**config.mk**
```make
export PLATFORM = ihp-sg13g2
export DESIGN_NAME = alarm_siren_ctrl
export DESIGN_NICKNAME = d
export VERILOG_FILES = /design/src/rtl/alarm_pkg.sv /design/src/rtl/alarm_tick_gen.sv /design/src/rtl/alarm_siren_ctrl.sv
export SDC_FILE = /design/constraint.sdc
export NUM_CORES = 1
export LEC_CHECK = 0
export BUFFER_PORTS_ARGS = -buffer_cell sg13g2_buf_1
export CORE_MARGIN = 17
export CORE_UTILIZATION = 40
export DETAILED_ROUTE_END_ITERATION = 7
export HOLD_SLACK_MARGIN = 0.1
export PLACE_DENSITY_LB_ADDON = 0.05
export SYNTH_ARGS = -nofsm -noshare
export SYNTH_HDL_FRONTEND = slang
export SYNTH_SLANG_ARGS = --single-unit
```
**constraint.sdc**
```tcl
create_clock -name CLK -period 1.7 [get_ports CLK]
set_input_delay 0.085 -clock CLK [delete_from_list [all_inputs] [get_ports CLK]]
set_output_delay 0.085 -clock CLK [all_outputs]
set_load 0.01 [all_outputs]
```
**src/rtl/alarm_pkg.sv**
```systemverilog
// Shared alarm definitions: state encodings, event counter width, saturating increment.
package alarm_pkg;
  localparam logic [1:0] ST_IDLE     = 2'b00;
  localparam logic [1:0] ST_PENDING  = 2'b01;
  localparam logic [1:0] ST_SOUNDING = 2'b10;
  localparam logic [1:0] ST_HOLDOFF  = 2'b11;

  localparam int EVT_W = 8;

  typedef logic [1:0] state_t;

  function automatic logic [EVT_W-1:0] sat_inc(input logic [EVT_W-1:0] v);
    return (v == {EVT_W{1'b1}}) ? v : v + 1'b1;
  endfunction
endpackage

```
**src/rtl/alarm_tick_gen.sv**
```systemverilog
// Timer prescaler: counts 0..DIV-1 and flags the last count as a one-cycle tick.
module alarm_tick_gen #(
  parameter int unsigned DIV = 50000
) (
  input  logic clk,
  input  logic rst_n,
  input  logic clr,
  output logic tick
);
  localparam int PW = $clog2(DIV);
  localparam logic [PW-1:0] LAST = PW'(DIV - 1);

  logic [PW-1:0] pre_q;

  always_ff @(posedge clk or negedge rst_n) begin
    if (!rst_n)                      pre_q <= '0;
    else if (clr || pre_q == LAST)   pre_q <= '0;
    else                             pre_q <= pre_q + 1'b1;
  end

  assign tick = (pre_q == LAST);
endmodule

```
**src/rtl/alarm_siren_ctrl.sv**
```systemverilog
// Alarm siren sequencer: entry delay, bounded siren, hold-off, disarm, event count.
// Optional flashing beacon enabled by defining ALARM_STROBE_EN.
module alarm_siren_ctrl
  import alarm_pkg::*;
#(
  parameter logic [15:0] TICK_DIV    = 16'd50000,
  parameter logic [7:0]  ENTRY_TICKS = 8'd30,
  parameter logic [7:0]  SIREN_TICKS = 8'd180
) (
  input  logic             CLK,
  input  logic             RST_N,
  input  logic             ALARM,
  input  logic             PANIC,
  input  logic             ENABLE,
  input  logic             DISARM,
  output logic             SIREN,
  output logic             STROBE,
  output logic [1:0]       STATE,
  output logic [EVT_W-1:0] EVENT_CNT
);
  state_t           state_q, state_d;
  logic             tick, entry, expiry;
  logic [7:0]       tcnt_q, tlast;
  logic [EVT_W-1:0] evcnt_q;

  assign tlast  = (state_q == ST_PENDING) ? ENTRY_TICKS - 8'd1 : SIREN_TICKS - 8'd1;
  assign expiry = tick && (tcnt_q == tlast) &&
                  (state_q == ST_PENDING || state_q == ST_SOUNDING);

  always_comb begin
    state_d = state_q;
    case (state_q)
      ST_IDLE: begin
        if (PANIC)                state_d = ST_SOUNDING;
        else if (ENABLE && ALARM) state_d = ST_PENDING;
      end
      ST_PENDING: begin
        if (PANIC)       state_d = ST_SOUNDING;
        else if (DISARM) state_d = ST_IDLE;
        else if (expiry) state_d = ST_SOUNDING;
      end
      ST_SOUNDING: begin
        // Held PANIC keeps the siren going: it outranks both DISARM and expiry.
        if (PANIC)       state_d = ST_SOUNDING;
        else if (DISARM) state_d = ST_IDLE;
        else if (expiry) state_d = ST_HOLDOFF;
      end
      default: begin
        if (PANIC)        state_d = ST_HOLDOFF;
        else if (DISARM)  state_d = ST_IDLE;
        else if (!ALARM)  state_d = ST_IDLE;
      end
    endcase
  end

  assign entry = (state_d != state_q);

  alarm_tick_gen #(.DIV(int'(TICK_DIV))) u_tick (
    .clk   (CLK),
    .rst_n (RST_N),
    .clr   (entry),
    .tick  (tick)
  );

  always_ff @(posedge CLK or negedge RST_N) begin
    if (!RST_N) begin
      state_q <= ST_IDLE;
      tcnt_q  <= '0;
      evcnt_q <= '0;
    end else begin
      state_q <= state_d;
      // Tick counter parks at its last value so a PANIC-extended siren cannot wrap it.
      if (entry)                       tcnt_q <= '0;
      else if (tick && tcnt_q != tlast) tcnt_q <= tcnt_q + 8'd1;
      if (entry && state_d == ST_SOUNDING) evcnt_q <= sat_inc(evcnt_q);
    end
  end

  assign STATE     = state_q;
  assign SIREN     = (state_q == ST_SOUNDING);
  assign EVENT_CNT = evcnt_q;

`ifdef ALARM_STROBE_EN
  logic strobe_q;
  always_ff @(posedge CLK or negedge RST_N) begin
    if (!RST_N)                      strobe_q <= 1'b0;
    else if (state_d != ST_SOUNDING) strobe_q <= 1'b0;
    else if (entry)                  strobe_q <= 1'b1;
    else if (tick)                   strobe_q <= ~strobe_q;
  end
  assign STROBE = strobe_q;
`else
  assign STROBE = 1'b0;
`endif
endmodule

```
# Yosys cells after proc, flatten, opt, wreduce, memory -nomap -nowiden
# Index checks and enable logic that the tools add are counted.
dict set report op_classes {
  add_sub_neg 3
  n_eq_ne 8
  mux 16
  bitwise 1
  reduce_logical 10
}
# op count
set op_table {}
lappend op_table {{$mux W8} 3}
lappend op_table {{$mux W2} 11}
lappend op_table {{$add A16 B1 Y16 const B} 1}
lappend op_table {{$add A8 B1 Y8 const B} 2}
lappend op_table {{$eq A16 B16 Y1 const B} 1}
lappend op_table {{$mux W16} 1}
lappend op_table {{$eq A8 B8 Y1} 1}
lappend op_table {{$eq A8 B8 Y1 const B} 1}
lappend op_table {{$ne A8 B8 Y1} 1}
lappend op_table {{$pmux W2 S3} 1}
lappend op_table {{$logic_and A1 B1 Y1} 5}
lappend op_table {{$eq A2 B2 Y1 const B} 2}
lappend op_table {{$eq A2 B1 Y1 const B} 1}
lappend op_table {{$logic_not A2 Y1} 1}
lappend op_table {{$logic_or A1 B1 Y1} 2}
lappend op_table {{$ne A2 B2 Y1} 1}
lappend op_table {{$reduce_and A2 Y1} 1}
lappend op_table {{$reduce_bool A2 Y1} 1}
lappend op_table {{$not A1 Y1} 1}
dict set report word_totals {
  register_bits 34
  input_bits 6
  output_inout_bits 12
  wordCells 42
}

# Depth between registers and ports, before layout
# Gate-level depths: netlist of run 1.
dict set report logic_depth {
  word_depth 12
  ltp_mapped 9
  ltp_nobuf 6
}

# By module
# From an unflattened synthesis of run 1, not the netlist that was laid out.
dict set report hier_totals {
  cells_unflattened 212
  area_unflattened_um2 3496.3
}
# module instances cells_each area_per_inst_um2 seq_area_each_um2
set modules_own_cells {}
lappend modules_own_cells {alarm_siren_ctrl 1 129 2010.3 881.8}
lappend modules_own_cells {alarm_tick_gen 1 83 1486.0 783.8}

# Worst setup path before layout of run 1
# No wires, ideal clock.
dict set report synth_timing {
  kind {reg-to-reg}
  start {reg state_q[0] (netlist: STATE[0])}
  end {reg evcnt_q[3] (netlist: EVENT_CNT[3])}
  setup_ps 123
  t_arrival_ps 1190
  required_time_ps 1577
  setup_slack_ps 387
  stages_incl_launch_ff 9
  n_path_buf 2
  synth_period_minus_slack_ps 1313
  path_cell_list {dfrbpq_1 buf_8 nor2b_2 and3_1 o21ai_1 buf_2 o21ai_1 nand4_1 xnor2_1}
}
dict set report synth_between {
  elab_chain_len 12
  word_cells_on_any_way 24
  cone_classes {eq/ne: 5; mux: 13; reduce/logical: 6}
}
# element line_no
set synth_rtl {}
lappend synth_rtl {{from (decl)} alarm_siren_ctrl.sv:21} ;# state_t state_q, state_d;
lappend synth_rtl {{from (signal assigned)} alarm_siren_ctrl.sv:71} ;# state_q <= state_d;
lappend synth_rtl {{$eq A2 B1 Y1} {alarm_siren_ctrl.sv:26, alarm_siren_ctrl.sv:28, alarm_siren_ctrl.sv:32}}
lappend synth_rtl {{$mux W8} alarm_siren_ctrl.sv:26} ;# assign tlast = (state_q == ST_PENDING) ? ENTRY_TICKS - 8'd1 : SIREN_TICKS - 8'd1;
lappend synth_rtl {{$eq A8 B8 Y1} alarm_siren_ctrl.sv:27} ;# assign expiry = tick && (tcnt_q == tlast) &&
lappend synth_rtl {{$logic_and A1 B1 Y1 (2 in series)} alarm_siren_ctrl.sv:27}
lappend synth_rtl {{$mux W2, on equally long branches} {alarm_siren_ctrl.sv:46, alarm_siren_ctrl.sv:40}}
lappend synth_rtl {{$mux W2, on equally long branches} {alarm_siren_ctrl.sv:45, alarm_siren_ctrl.sv:39}}
lappend synth_rtl {{$mux W2, on equally long branches} {alarm_siren_ctrl.sv:44, alarm_siren_ctrl.sv:38}}
lappend synth_rtl {{$pmux W2 S3} alarm_siren_ctrl.sv:32} ;# case (state_q)
lappend synth_rtl {{$ne A2 B2 Y1 / $eq A2 B2 Y1 (equally long branches)} {alarm_siren_ctrl.sv:56, alarm_siren_ctrl.sv:75}}
lappend synth_rtl {{$logic_and A1 B1 Y1 *} alarm_siren_ctrl.sv:75} ;# if (entry && state_d == ST_SOUNDING) evcnt_q <= sat_inc(evcnt_q);
lappend synth_rtl {{$reduce_and A2 Y1 (no source line) *} -}
lappend synth_rtl {{to (signal assigned)} alarm_siren_ctrl.sv:75}
lappend synth_rtl {{to (decl)} alarm_siren_ctrl.sv:24} ;# logic [EVT_W-1:0] evcnt_q;
# Mark *: on every way between the ends. The rest lies on a longest branch, timed or not.
# A chain may end at the register's enable or synchronous reset.

# Worst setup path in the final report of run 1
dict set report layout_timing {
  start {reg u_tick.pre_q[0]}
  end {reg u_tick.pre_q[14]}
}
dict set report layout_between {
  elab_chain_len 10
  word_cells_on_any_way 14
  cone_classes {add/sub: 1; eq/ne: 2; mux: 8; reduce/logical: 3}
}
# element line_no
set layout_rtl {}
lappend layout_rtl {{from (decl)} alarm_tick_gen.sv:13} ;# logic [PW-1:0] pre_q;
lappend layout_rtl {{from (signal assigned)} alarm_tick_gen.sv:18} ;# else pre_q <= pre_q + 1'b1;
lappend layout_rtl {{$eq A16 B16 Y1} {alarm_tick_gen.sv:17, alarm_tick_gen.sv:21}}
lappend layout_rtl {{$logic_and A1 B1 Y1 (2 in series)} alarm_siren_ctrl.sv:27}
lappend layout_rtl {{$mux W2, on equally long branches} {alarm_siren_ctrl.sv:46, alarm_siren_ctrl.sv:40}}
lappend layout_rtl {{$mux W2, on equally long branches} {alarm_siren_ctrl.sv:45, alarm_siren_ctrl.sv:39}}
lappend layout_rtl {{$mux W2, on equally long branches} {alarm_siren_ctrl.sv:44, alarm_siren_ctrl.sv:38}}
lappend layout_rtl {{$pmux W2 S3} alarm_siren_ctrl.sv:32}
lappend layout_rtl {{$ne A2 B2 Y1} alarm_siren_ctrl.sv:56} ;# assign entry = (state_d != state_q);
lappend layout_rtl {{$logic_or A1 B1 Y1} alarm_tick_gen.sv:17} ;# else if (clr || pre_q == LAST) pre_q <= '0;
lappend layout_rtl {{$mux W16 *} alarm_tick_gen.sv:17}
# Marks and branches as above.

==> summary.txt, run 1 <==
Outcome -> finished, final reports clean
Clock Pin Slew Worst Setup and Hold Paths -> 40 ps
Commonest non-fill, non-tap cells in the layout -> dfrbpq_1 (34), nor2_1 (29), buf_1 (25), nand2_1 (15)
Sequential fraction of the synthesis area -> 50.4%
Post-CTS sizing -> 0
Slew headroom -> 88.1%
Fin crit share -> 88.3%
Ant. Diodes -> 0
Post-route ant nets -> 0
Tap cells -> 0
Pre-antenna DRT Iters -> 4
Setup WS pre-CTS -> 207 ps
Wire length on Metal4 -> 124 µm
Fin crit period -> 1500 ps
Power, Total -> 1.83 mW
DRC violations left -> 0
Maxcap violations -> 0
Clock Latency Late Sink -> 230 ps
Vias in the first global route -> 1,452
Synth Net Count -> 200
CTS Buffer Depth -> 2
CP Launch Type -> flop
Commonest non-fill, non-tap cell in the layout -> dfrbpq_1
Hold Slack -> 168 ps
Setup crit end kind -> flop
IO Count -> 18
Setup TNS -> 0 ps
Starting density of the core -> 42.1%
Initial antenna violation count -> 0
DP Area -> 3430 µm²
Measured slew at the worst slew-check pin -> 299 ps
Peak supply drop -> 3.82 mV
Mean post-synth cell area -> 17.0 µm²
GPL Wtd Cong -> 0.463
WL Metal2 -> 2890 µm
RSZ-0062 raised after global routing -> no
Class of the worst hold path -> in2async
Worst r2r dst -> u_tick.pre_q[14]$_DFF_PN0_
Total track usage -> 5.19%
CTS buffer count -> 9
PortBufs -> 16
Die height -> 125 µm
Count of cell types in the netlist -> 29
TritonCTS clock tree -> done
Crit Path Class -> reg2reg
Metal3 WL -> 2270 µm
Max frequency -> 0.666 GHz
Final Slew Violations -> 0
GR Overflow Total -> 0
Crit-path max FO -> 5
Via density -> 6.27
Worst flop-to-flop path startpoint -> u_tick.pre_q[0]$_DFF_PN0_
Detailed-placement wirelength estimate -> 4050 µm
Post-CTS setup buffers -> 0
Share of layout cells above drive strength 1 -> 6.11%
Die ar. -> 15,600 µm²
Crit path arrival time -> 1610 ps
# rows -> 23
Chip width -> 125 µm
Leakage -> 277 nW
R2R Setup Slk -> 200 ps
Hold buffer count at cts -> 0
Final WL -> 5290 µm
Core Box Area -> 7850 µm²
CP required -> 1810 ps
CTS Root Cell -> buf_4
Nets -> 231
Pins over their fanout limit -> 0
Final setup viols -> 0
Area grow syn2layout -> 8.73%
Initial DRC count -> 87
Largest net degree at the start of global routing -> 9
Final Hold Fails -> 0
Clk_skew -> 5.00 ps
Area of the mapped netlist -> 3310 µm²
Pwr Density -> 509 nW/µm²
Design area -> 3590 µm²
# H-tree levels -> 3
Wire length of the first global-routing pass -> 8950 µm
Yosys reg bits -> 34
Vias after detailed routing -> 1,435
Drt wl/cell -> 23.1 µm
Setup WS post-layout -> 199 ps
Synth warnings -> 1
Worst R2R Path Depth -> 6
Mapped Cells -> 194
Sink Count -> 34
==> Yosys cell counts <==
cell,instances,area (µm²)
a21o_1,4,50.8
a21oi_1,5,45.4
a22oi_1,2,21.7
and2_1,12,109
and3_1,2,25.4
and4_1,6,87.1
and4_2,1,16.3
buf_1,2,14.5
buf_2,3,27.2
buf_8,1,23.6
dfrbpq_1,34,1670
inv_1,7,38.1
mux2_1,4,72.6
nand2_1,15,109
nand2b_1,3,27.2
nand3_1,9,81.6
nand3b_1,1,12.7
nand4_1,8,87.1
nor2_1,29,210
nor2b_1,4,36.3
nor2b_2,1,12.7
nor3_1,3,27.2
nor4_2,2,43.5
o21ai_1,8,72.6
or2_1,2,18.1
or4_1,1,14.5
tielo,1,7.26
xnor2_1,11,160
xor2_1,13,189
==> where the power goes <==
group | internal (mW) | switching, mW | total (mW)
clock | 0.204 | 0.197 | 0.401
combinational | 0.0730 | 0.0902 | 0.163
sequential | 1.20 | 0.0620 | 1.26
==> final cells by class <==
class | instances | area, µm²
Fill cell | 480 | 4250
Multi-Input combinational cell | 146 | 1530
Clock buffer | 9 | 131
Clock inverter | 6 | 32.7
Tie cell | 1 | 7.26
Sequential cell | 34 | 1670
Inverter | 7 | 38.1
Timing Repair Buffer | 26 | 191
==> worst max-delay path, cell delays in order, from the launching register on <==
cell and delay [ps]:
dfrbpq_1 230, nand3_1 200, nor4_2 290, and4_1 300
nand4_1 170, xor2_1 130, nor2_1 60
==> registers in the layout, indices dropped and copies added (netlist names) <==
| register | cells |
|---|---|
| u_tick.pre_q | 16 |
| STATE | 2 |
| tcnt_q | 8 |
| EVENT_CNT | 8 |
==> kinds of logic (layout without fill, tap and decap cells) <==
| family | Yosys count | after routing | share of synthesized area (%) |
|---|---|---|---|
| and+or+nand+nor | 99 | 99 | 27.8 |
| DFF | 34 | 34 | 50.4 |
| xor gates and xnor gates | 24 | 24 | 10.5 |
| AOI/OAI and AO/OA | 19 | 19 | 5.76 |
| buffers and inverters | 13 | 48 | 3.13 |
| muxes | 4 | 4 | 2.20 |
| other | 1 | 1 | 0.220 |
==> how the worst max path moves through the flow <==
stage,startpoint,endpoint,depth (start not counted)
after floorplan,STATE[0]$_DFF_PN0_,EVENT_CNT[3]$_DFFE_PN0P_,8
after global placement,u_tick.pre_q[12]$_DFF_PN0_,tcnt_q[6]$_DFFE_PN0P_,7
after detailed placement,u_tick.pre_q[0]$_DFF_PN0_,u_tick.pre_q[14]$_DFF_PN0_,6
after CTS,u_tick.pre_q[0]$_DFF_PN0_,u_tick.pre_q[14]$_DFF_PN0_,6
after global routing,u_tick.pre_q[11]$_DFF_PN0_,EVENT_CNT[3]$_DFFE_PN0P_,6
final,u_tick.pre_q[0]$_DFF_PN0_,u_tick.pre_q[14]$_DFF_PN0_,6
==> through the flow <==
stage / utilization, % / instances
2_1_floorplan: - / 194
3_3_place_gp: 43.7 / 214
3_5_place_dp: 43.7 / 214
4_1_cts: 45.8 / 229
5_1_grt: 45.8 / 229
6_report: 45.8 / 229
==> per-layer routing <==
metal   up-vias  share of wire [%]  global-route usage, %
Metal1      755                  -                      -
Metal2      652                 55                   14.0
Metal3       28                 43                   7.49
Metal4        0                2.3                  0.122
Metal5        -                  0                      0
Note: power is estimated with default switching activity, not from simulation.
==> run 2: changes to the inputs <==
==> constraint.sdc (replaced) <==
create_clock -name CLK -period 1.58 [get_ports CLK]
set_input_delay 0.079 -clock CLK [delete_from_list [all_inputs] [get_ports CLK]]
set_output_delay 0.079 -clock CLK [all_outputs]
set_load 0.01 [all_outputs]
==> run 2 against run 1 <==
Sequential power increased by 8%. Non-clock buffer count up 3. Register-to-register slack got worse by 60 ps. Wire length shrank 0.95%. Critical path type unchanged. Via count fell by 2.0%. Count of clock-buffer cells in the layout is the same. Core utilization is 0.51 points higher.
==> summary.txt, run 2 (synthesis results as in run 1) <==
Clk_skew -> 5.05 ps (+0.0518 ps)
Final WL -> 5240 µm (-0.95%)
Tap cells -> 0 (unchanged)
CTS Buffer Depth -> 2 (unchanged)
Leakage -> 278 nW (+0.38%)
Nets -> 234 (+1.3%)
Fillers -> 466 (-2.9%)
Setup crit end kind -> flop
Clock Latency Late Sink -> 220 ps (about the same)
Final Hold Fails -> 0 (unchanged)
CP required -> 1680 ps (-130 ps)
Peak supply drop -> 2.30 mV (-40%)
RSZ-0062 raised after global routing -> no
Max frequency -> 0.692 GHz (+3.9%)
Initial antenna violation count -> 0 (unchanged)
Ant. Diodes -> 0 (unchanged)
Pwr Density -> 543 nW/µm² (+6.7%)
Final setup viols -> 0 (unchanged)
Final Slew Violations -> 0 (unchanged)
# rows -> 23 (unchanged)
CTS buffer count -> 9 (unchanged)
PortBufs -> 16 (unchanged)
Power, Total -> 1.97 mW (+7.9%)
Maxcap violations -> 0 (unchanged)
Sequential share of power -> 69.1% (about the same)
Vias in the first global route -> 1,486 (+2.3%)
Setup WS pre-CTS -> 140 ps (-66.8 ps)
GR Overflow Total -> 0 (unchanged)
Switching power -> 0.377 mW (+8.0%)
Pre-antenna DRT Iters -> 4 (unchanged)
Hold Slack -> 168 ps (-0.0400 ps)
Setup TNS -> 0 ps (unchanged)
Crit Path Class -> reg2reg
Detailed-placement wirelength estimate -> 4050 µm (-0.10%)
Post-route ant nets -> 0 (unchanged)
IO Count -> 18 (unchanged)
Class of the worst hold path -> in2reg
Core Box Area -> 7850 µm² (unchanged)
Fin crit share -> 91.4% (+3.1 points)
Largest Register -> u_tick.pre_q
Total track usage -> 5.13% (-0.065 points)
TritonCTS clock tree -> done
Sw frac -> 19.1% (about the same)
Chip width -> 125 µm (unchanged)
Measured slew at the worst slew-check pin -> 265 ps (-33.7 ps)
Combinational Power Share -> 9.3% (+0.4 points)
Internal Dissipation -> 1.60 mW (+7.9%)
Crit path arrival time -> 1550 ps (-60 ps)
Initial DRC count -> 56 (-36%)
Outcome -> finished, final reports clean
Hold buffer count at cts -> 0 (unchanged)
Commonest non-fill, non-tap cells in the layout -> dfrbpq_1 (34), nor2_1 (29), buf_1 (26), nand2_1 (15)
Sink Count -> 34 (unchanged)
Max reg flops -> 16 (unchanged)
Fin crit period -> 1440 ps (-56.2 ps)
Largest net degree at the start of global routing -> 9 (unchanged)
CTS Root Cell -> buf_4
Die height -> 125 µm (unchanged)
Wire length of the first global-routing pass -> 8790 µm (-1.8%)
Commonest non-fill, non-tap cell in the layout -> dfrbpq_1
Clock share of power -> 21.7% (-0.2 points)
Die ar. -> 15,600 µm² (unchanged)
Pins over their fanout limit -> 0 (unchanged)
GPL Wtd Cong -> 0.463 (about the same)
Slew headroom -> 89.4% (+1.3 points)
Post-CTS sizing -> 0 (unchanged)
Clock Pin Slew Worst Setup and Hold Paths -> 40 ps (about the same)
DRC violations left -> 0 (unchanged)
Crit-path max FO -> 8 (+3)
Post-layout util -> 46.3% (+0.51 points)
Post-CTS setup buffers -> 0 (unchanged)
Share of layout cells above drive strength 1 -> 6.90% (+0.78 points)
# H-tree levels -> 3 (unchanged)
Drt wl/cell -> 22.6 µm (-2.2%)
Starting density of the core -> 42.1% (unchanged)
Area grow syn2layout -> 9.93%
Via density -> 6.06 (-3.2%)
Setup WS post-layout -> 135 ps (-63.8 ps)
Vias after detailed routing -> 1,407 (-2.0%)
CP Launch Type -> flop
-- run 2: critical path, stage by stage (launching register included) --
cell,delay [ps]
dfrbpq_1,220
or4_1,230
nor4_2,180
and2_1,140
nor2b_1,150
a21o_1,150
buf_1,170
nor3_1,90
-- run 2: final cells by class --
type                       count  area (µm²)  share of cell area [%]
sequential                    34        1670                    45.8
tie                            1        7.26                   0.200
timing repair buffer          29         230                    6.34
clock inverter                 6        32.7                   0.899
clock buffer                   9         131                    3.59
multi-input combinational    146        1530                    42.1
inverter                       7        38.1                    1.05
-- run 2: worst paths after layout --
check | startpoint | to | slack, ps | cells past startpoint
setup / recovery | u_tick.pre_q[12]$_DFF_PN0_ | tcnt_q[0]$_DFFE_PN0P_ | 140 | 7
setup reg to reg | u_tick.pre_q[12]$_DFF_PN0_ | tcnt_q[0]$_DFFE_PN0P_ | 140 | 7
max in group asynchronous | RST_N | u_tick.pre_q[9]$_DFF_PN0_ | 920 | 3
min in group asynchronous | RST_N | tcnt_q[2]$_DFFE_PN0P_ | 230 | 1
hold reg to reg | EVENT_CNT[3]$_DFFE_PN0P_ | EVENT_CNT[3]$_DFFE_PN0P_ | 310 | 1
hold / removal | ENABLE | STATE[0]$_DFF_PN0_ | 170 | 5
-- run 2: power by group through the flow --
| stage | clock, mW | sequential [mW] | combinational [mW] |
|---|---|---|---|
| CTS | 0.443 | 1.36 | 0.189 |
| detailed placement | 0 | 1.38 | 0.187 |
| floorplan | 0 | 1.38 | 0.0962 |
| finish | 0.428 | 1.36 | 0.183 |
| global route | 0.488 | 1.37 | 0.208 |
| global placement | 0 | 1.37 | 0.185 |
-- run 2: metrics by stage --
step           instances  instance area, µm²
3_3_place_gp         217                3470
5_1_grt              232                3630
3_5_place_dp         217                3470
4_1_cts              232                3630
6_report             232                3630
2_1_floorplan        194                3310
-- run 2: routing by layer --
metal   global-route usage, %  wire length [µm]  vias up
Metal1                      -                 -      758
Metal2                   12.9              2780      632
Metal3                   8.17              2390       14
Metal4                      0                46        3
Metal5                      0                17        -
==> run 3: changes to the inputs <==
--- a/config.mk
+++ b/config.mk
@@ -6,7 +6,6 @@
 export NUM_CORES = 1
 export LEC_CHECK = 0
 export BUFFER_PORTS_ARGS = -buffer_cell sg13g2_buf_1
-export CORE_MARGIN = 17
 export CORE_UTILIZATION = 40
 export DETAILED_ROUTE_END_ITERATION = 7
 export HOLD_SLACK_MARGIN = 0.1
==> run 3 against run 2 <==
Maximum frequency up 2.0%. Critical path depth up 1. Largest power group unchanged. Critical endpoint is now tcnt_q[3]$_DFFE_PN0P_. Sequential share of layout area about the same. Clock power up 1%.
==> summary.txt, run 3 (synthesis results as in run 1) <==
Outcome -> finished, final reports clean
Drt wl/cell -> 20.8 µm (-8.0%)
Crit Path Class -> reg2reg
Commonest non-fill, non-tap cells in the layout -> dfrbpq_1 (34), nor2_1 (29), buf_1 (27), nand2_1 (15)
Switching power -> 0.379 mW (+0.59%)
Post-CTS sizing -> 0 (unchanged)
Sw frac -> 19.2% (+0.078 points)
Leakage -> 275 nW (-0.97%)
Worst R2R Path Depth -> 8 (+1)
GPL Wtd Cong -> 0.463 (about the same)
Final Slew Violations -> 0 (unchanged)
Setup TNS -> 0 ps (unchanged)
Hold Slack -> 165 ps (-3.03 ps)
CTS Buffer Depth -> 2 (unchanged)
GR Overflow Total -> 0 (unchanged)
Die ar. -> 15,900 µm² (+1.6%)
RSZ-0062 raised after global routing -> no
Pins over their fanout limit -> 0 (unchanged)
Setup crit end kind -> flop
Final Hold Fails -> 0 (unchanged)
Tap cells -> 0 (unchanged)
Sink Count -> 34 (unchanged)
Largest delay share family, worst path -> simple AND/OR/NAND/NOR gates
Die height -> 126 µm (+0.80%)
Share of layout cells above drive strength 1 -> 6.47% (-0.43 points)
Area grow syn2layout -> 10.0% (about the same)
CTS Root Cell -> buf_4
Internal Dissipation -> 1.60 mW (about the same)
Wire length of the first global-routing pass -> 8220 µm (-6.6%)
Largest stage delay on the critical path -> 220 ps (about the same)
Crit path arrival time -> 1520 ps (-30 ps)
Nets -> 234 (unchanged)
Sequential share of power -> 68.8% (-0.3 points)
Crit path top cell by count -> buf_1
Post-CTS setup buffers -> 0 (unchanged)
Largest net degree at the start of global routing -> 9 (unchanged)
Maxcap violations -> 0 (unchanged)
DP Area -> 3470 µm² (+0.10%)
Final WL -> 4820 µm (-8.0%)
CP required -> 1690 ps (about the same)
Fin crit share -> 89.6% (-1.8 points)
# rows -> 23 (unchanged)
Initial DRC count -> 33 (-41%)
Class of the worst hold path -> in2async
Final setup viols -> 0 (unchanged)
Vias in the first global route -> 1,420 (-4.4%)
Worst r2r dst -> tcnt_q[3]$_DFFE_PN0P_
Max reg flops -> 16 (unchanged)
PortBufs -> 16 (unchanged)
Initial antenna violation count -> 0 (unchanged)
Worst flop-to-flop path startpoint -> u_tick.pre_q[12]$_DFF_PN0_
Pwr Density -> 543 nW/µm² (about the same)
Largest Register -> u_tick.pre_q
Total track usage -> 4.61% (-0.52 points)
TritonCTS clock tree -> done
Fin crit period -> 1420 ps (-28.7 ps)
CP Launch Type -> flop
IO Count -> 18 (unchanged)
Slew headroom -> 88.6% (-0.82 points)
Pre-antenna DRT Iters -> 4 (unchanged)
R2R Setup Slk -> 160 ps (+30 ps)
Design area -> 3640 µm² (about the same)
Detailed-placement wirelength estimate -> 3730 µm (-7.9%)
CTS buffer count -> 9 (unchanged)
Measured slew at the worst slew-check pin -> 286 ps (+20.6 ps)
Combinational Power Share -> 9.3% (about the same)
Via density -> 5.90 (-2.7%)
Hold buffer count at cts -> 0 (unchanged)
Post-route ant nets -> 0 (unchanged)
CP Cell Sequence -> or4_1, nor4_2, and2_1, buf_1, buf_1, and4_1, xnor2_1, nor2_1
Clock Latency Late Sink -> 220 ps (about the same)
Clock Pin Slew Worst Setup and Hold Paths -> 40 ps (about the same)
Clk_skew -> 5.46 ps (+0.413 ps)
Worst path buffer plus inverter count -> 2 (+1)
Peak supply drop -> 2.99 mV (+30%)
Vias after detailed routing -> 1,369 (-2.7%)
# H-tree levels -> 3 (unchanged)
Chip width -> 126 µm (+0.80%)
Fillers -> 477 (+2.4%)
Crit-path max FO -> 6 (-2)
Starting density of the core -> 42.1% (unchanged)
Clock share of power -> 21.9% (+0.2 points)
Crit-path slowest cell -> or4_1
Ant. Diodes -> 0 (unchanged)
Max frequency -> 0.706 GHz (+2.0%)
Core Box Area -> 7850 µm² (unchanged)
DRC violations left -> 0 (unchanged)
Commonest non-fill, non-tap cell in the layout -> dfrbpq_1
[run 3: cell type report]
cell class	count	area (µm²)	area share (%)
flip-flops and latches	34	1670	45.8
clock buffers	9	131	3.59
multi-input cells	146	1530	42.0
clock inverters	6	32.7	0.898
repair buffers	29	234	6.43
tie cells	1	7.26	0.200
inverters	7	38.1	1.05
[run 3: worst max path at each step]
stage / startpoint / end / slack (ps) / depth (start not counted)
final: u_tick.pre_q[12]$_DFF_PN0_ / tcnt_q[3]$_DFFE_PN0P_ / 160 / 8
after global routing: u_tick.pre_q[12]$_DFF_PN0_ / tcnt_q[2]$_DFFE_PN0P_ / 30 / 8
after CTS: u_tick.pre_q[12]$_DFF_PN0_ / tcnt_q[3]$_DFFE_PN0P_ / 150 / 8
after detailed placement: u_tick.pre_q[12]$_DFF_PN0_ / tcnt_q[6]$_DFFE_PN0P_ / 170 / 7
after global placement: u_tick.pre_q[13]$_DFF_PN0_ / EVENT_CNT[6]$_DFFE_PN0P_ / 190 / 6
after floorplan: STATE[0]$_DFF_PN0_ / EVENT_CNT[3]$_DFFE_PN0P_ / 270 / 8
[run 3: per-stage QoR]
| stage | std cells | power, mW | worst slack [ps] | utilization [%] |
|---|---|---|---|---|
| 2_1_floorplan | 194 | 1.47 | 267 | - |
| 3_3_place_gp | 217 | 1.56 | 191 | 44.3 |
| 3_5_place_dp | 217 | 1.56 | 169 | 44.3 |
| 4_1_cts | 232 | 2.00 | 152 | 46.4 |
| 5_1_grt | 232 | 2.06 | 31.3 | 46.4 |
| 6_report | 232 | 1.98 | 164 | 46.4 |
[run 3: power by group through the flow]
stage | sequential, mW | clock [mW] | combinational, mW
after global routing | 1.37 | 0.482 | 0.211
final | 1.36 | 0.433 | 0.185
after CTS | 1.36 | 0.446 | 0.191
after global placement | 1.37 | 0 | 0.188
after detailed placement | 1.37 | 0 | 0.189
after floorplan | 1.38 | 0 | 0.0962
[run 3: per-layer routing]
| metal | track usage (%) | up-vias | wire length, µm |
|---|---|---|---|
| Metal1 | - | 754 | - |
| Metal2 | 10.3 | 605 | 2370 |
| Metal3 | 8.27 | 10 | 2410 |
| Metal4 | 0.0300 | 0 | 36 |
| Metal5 | 0 | - | 0 |
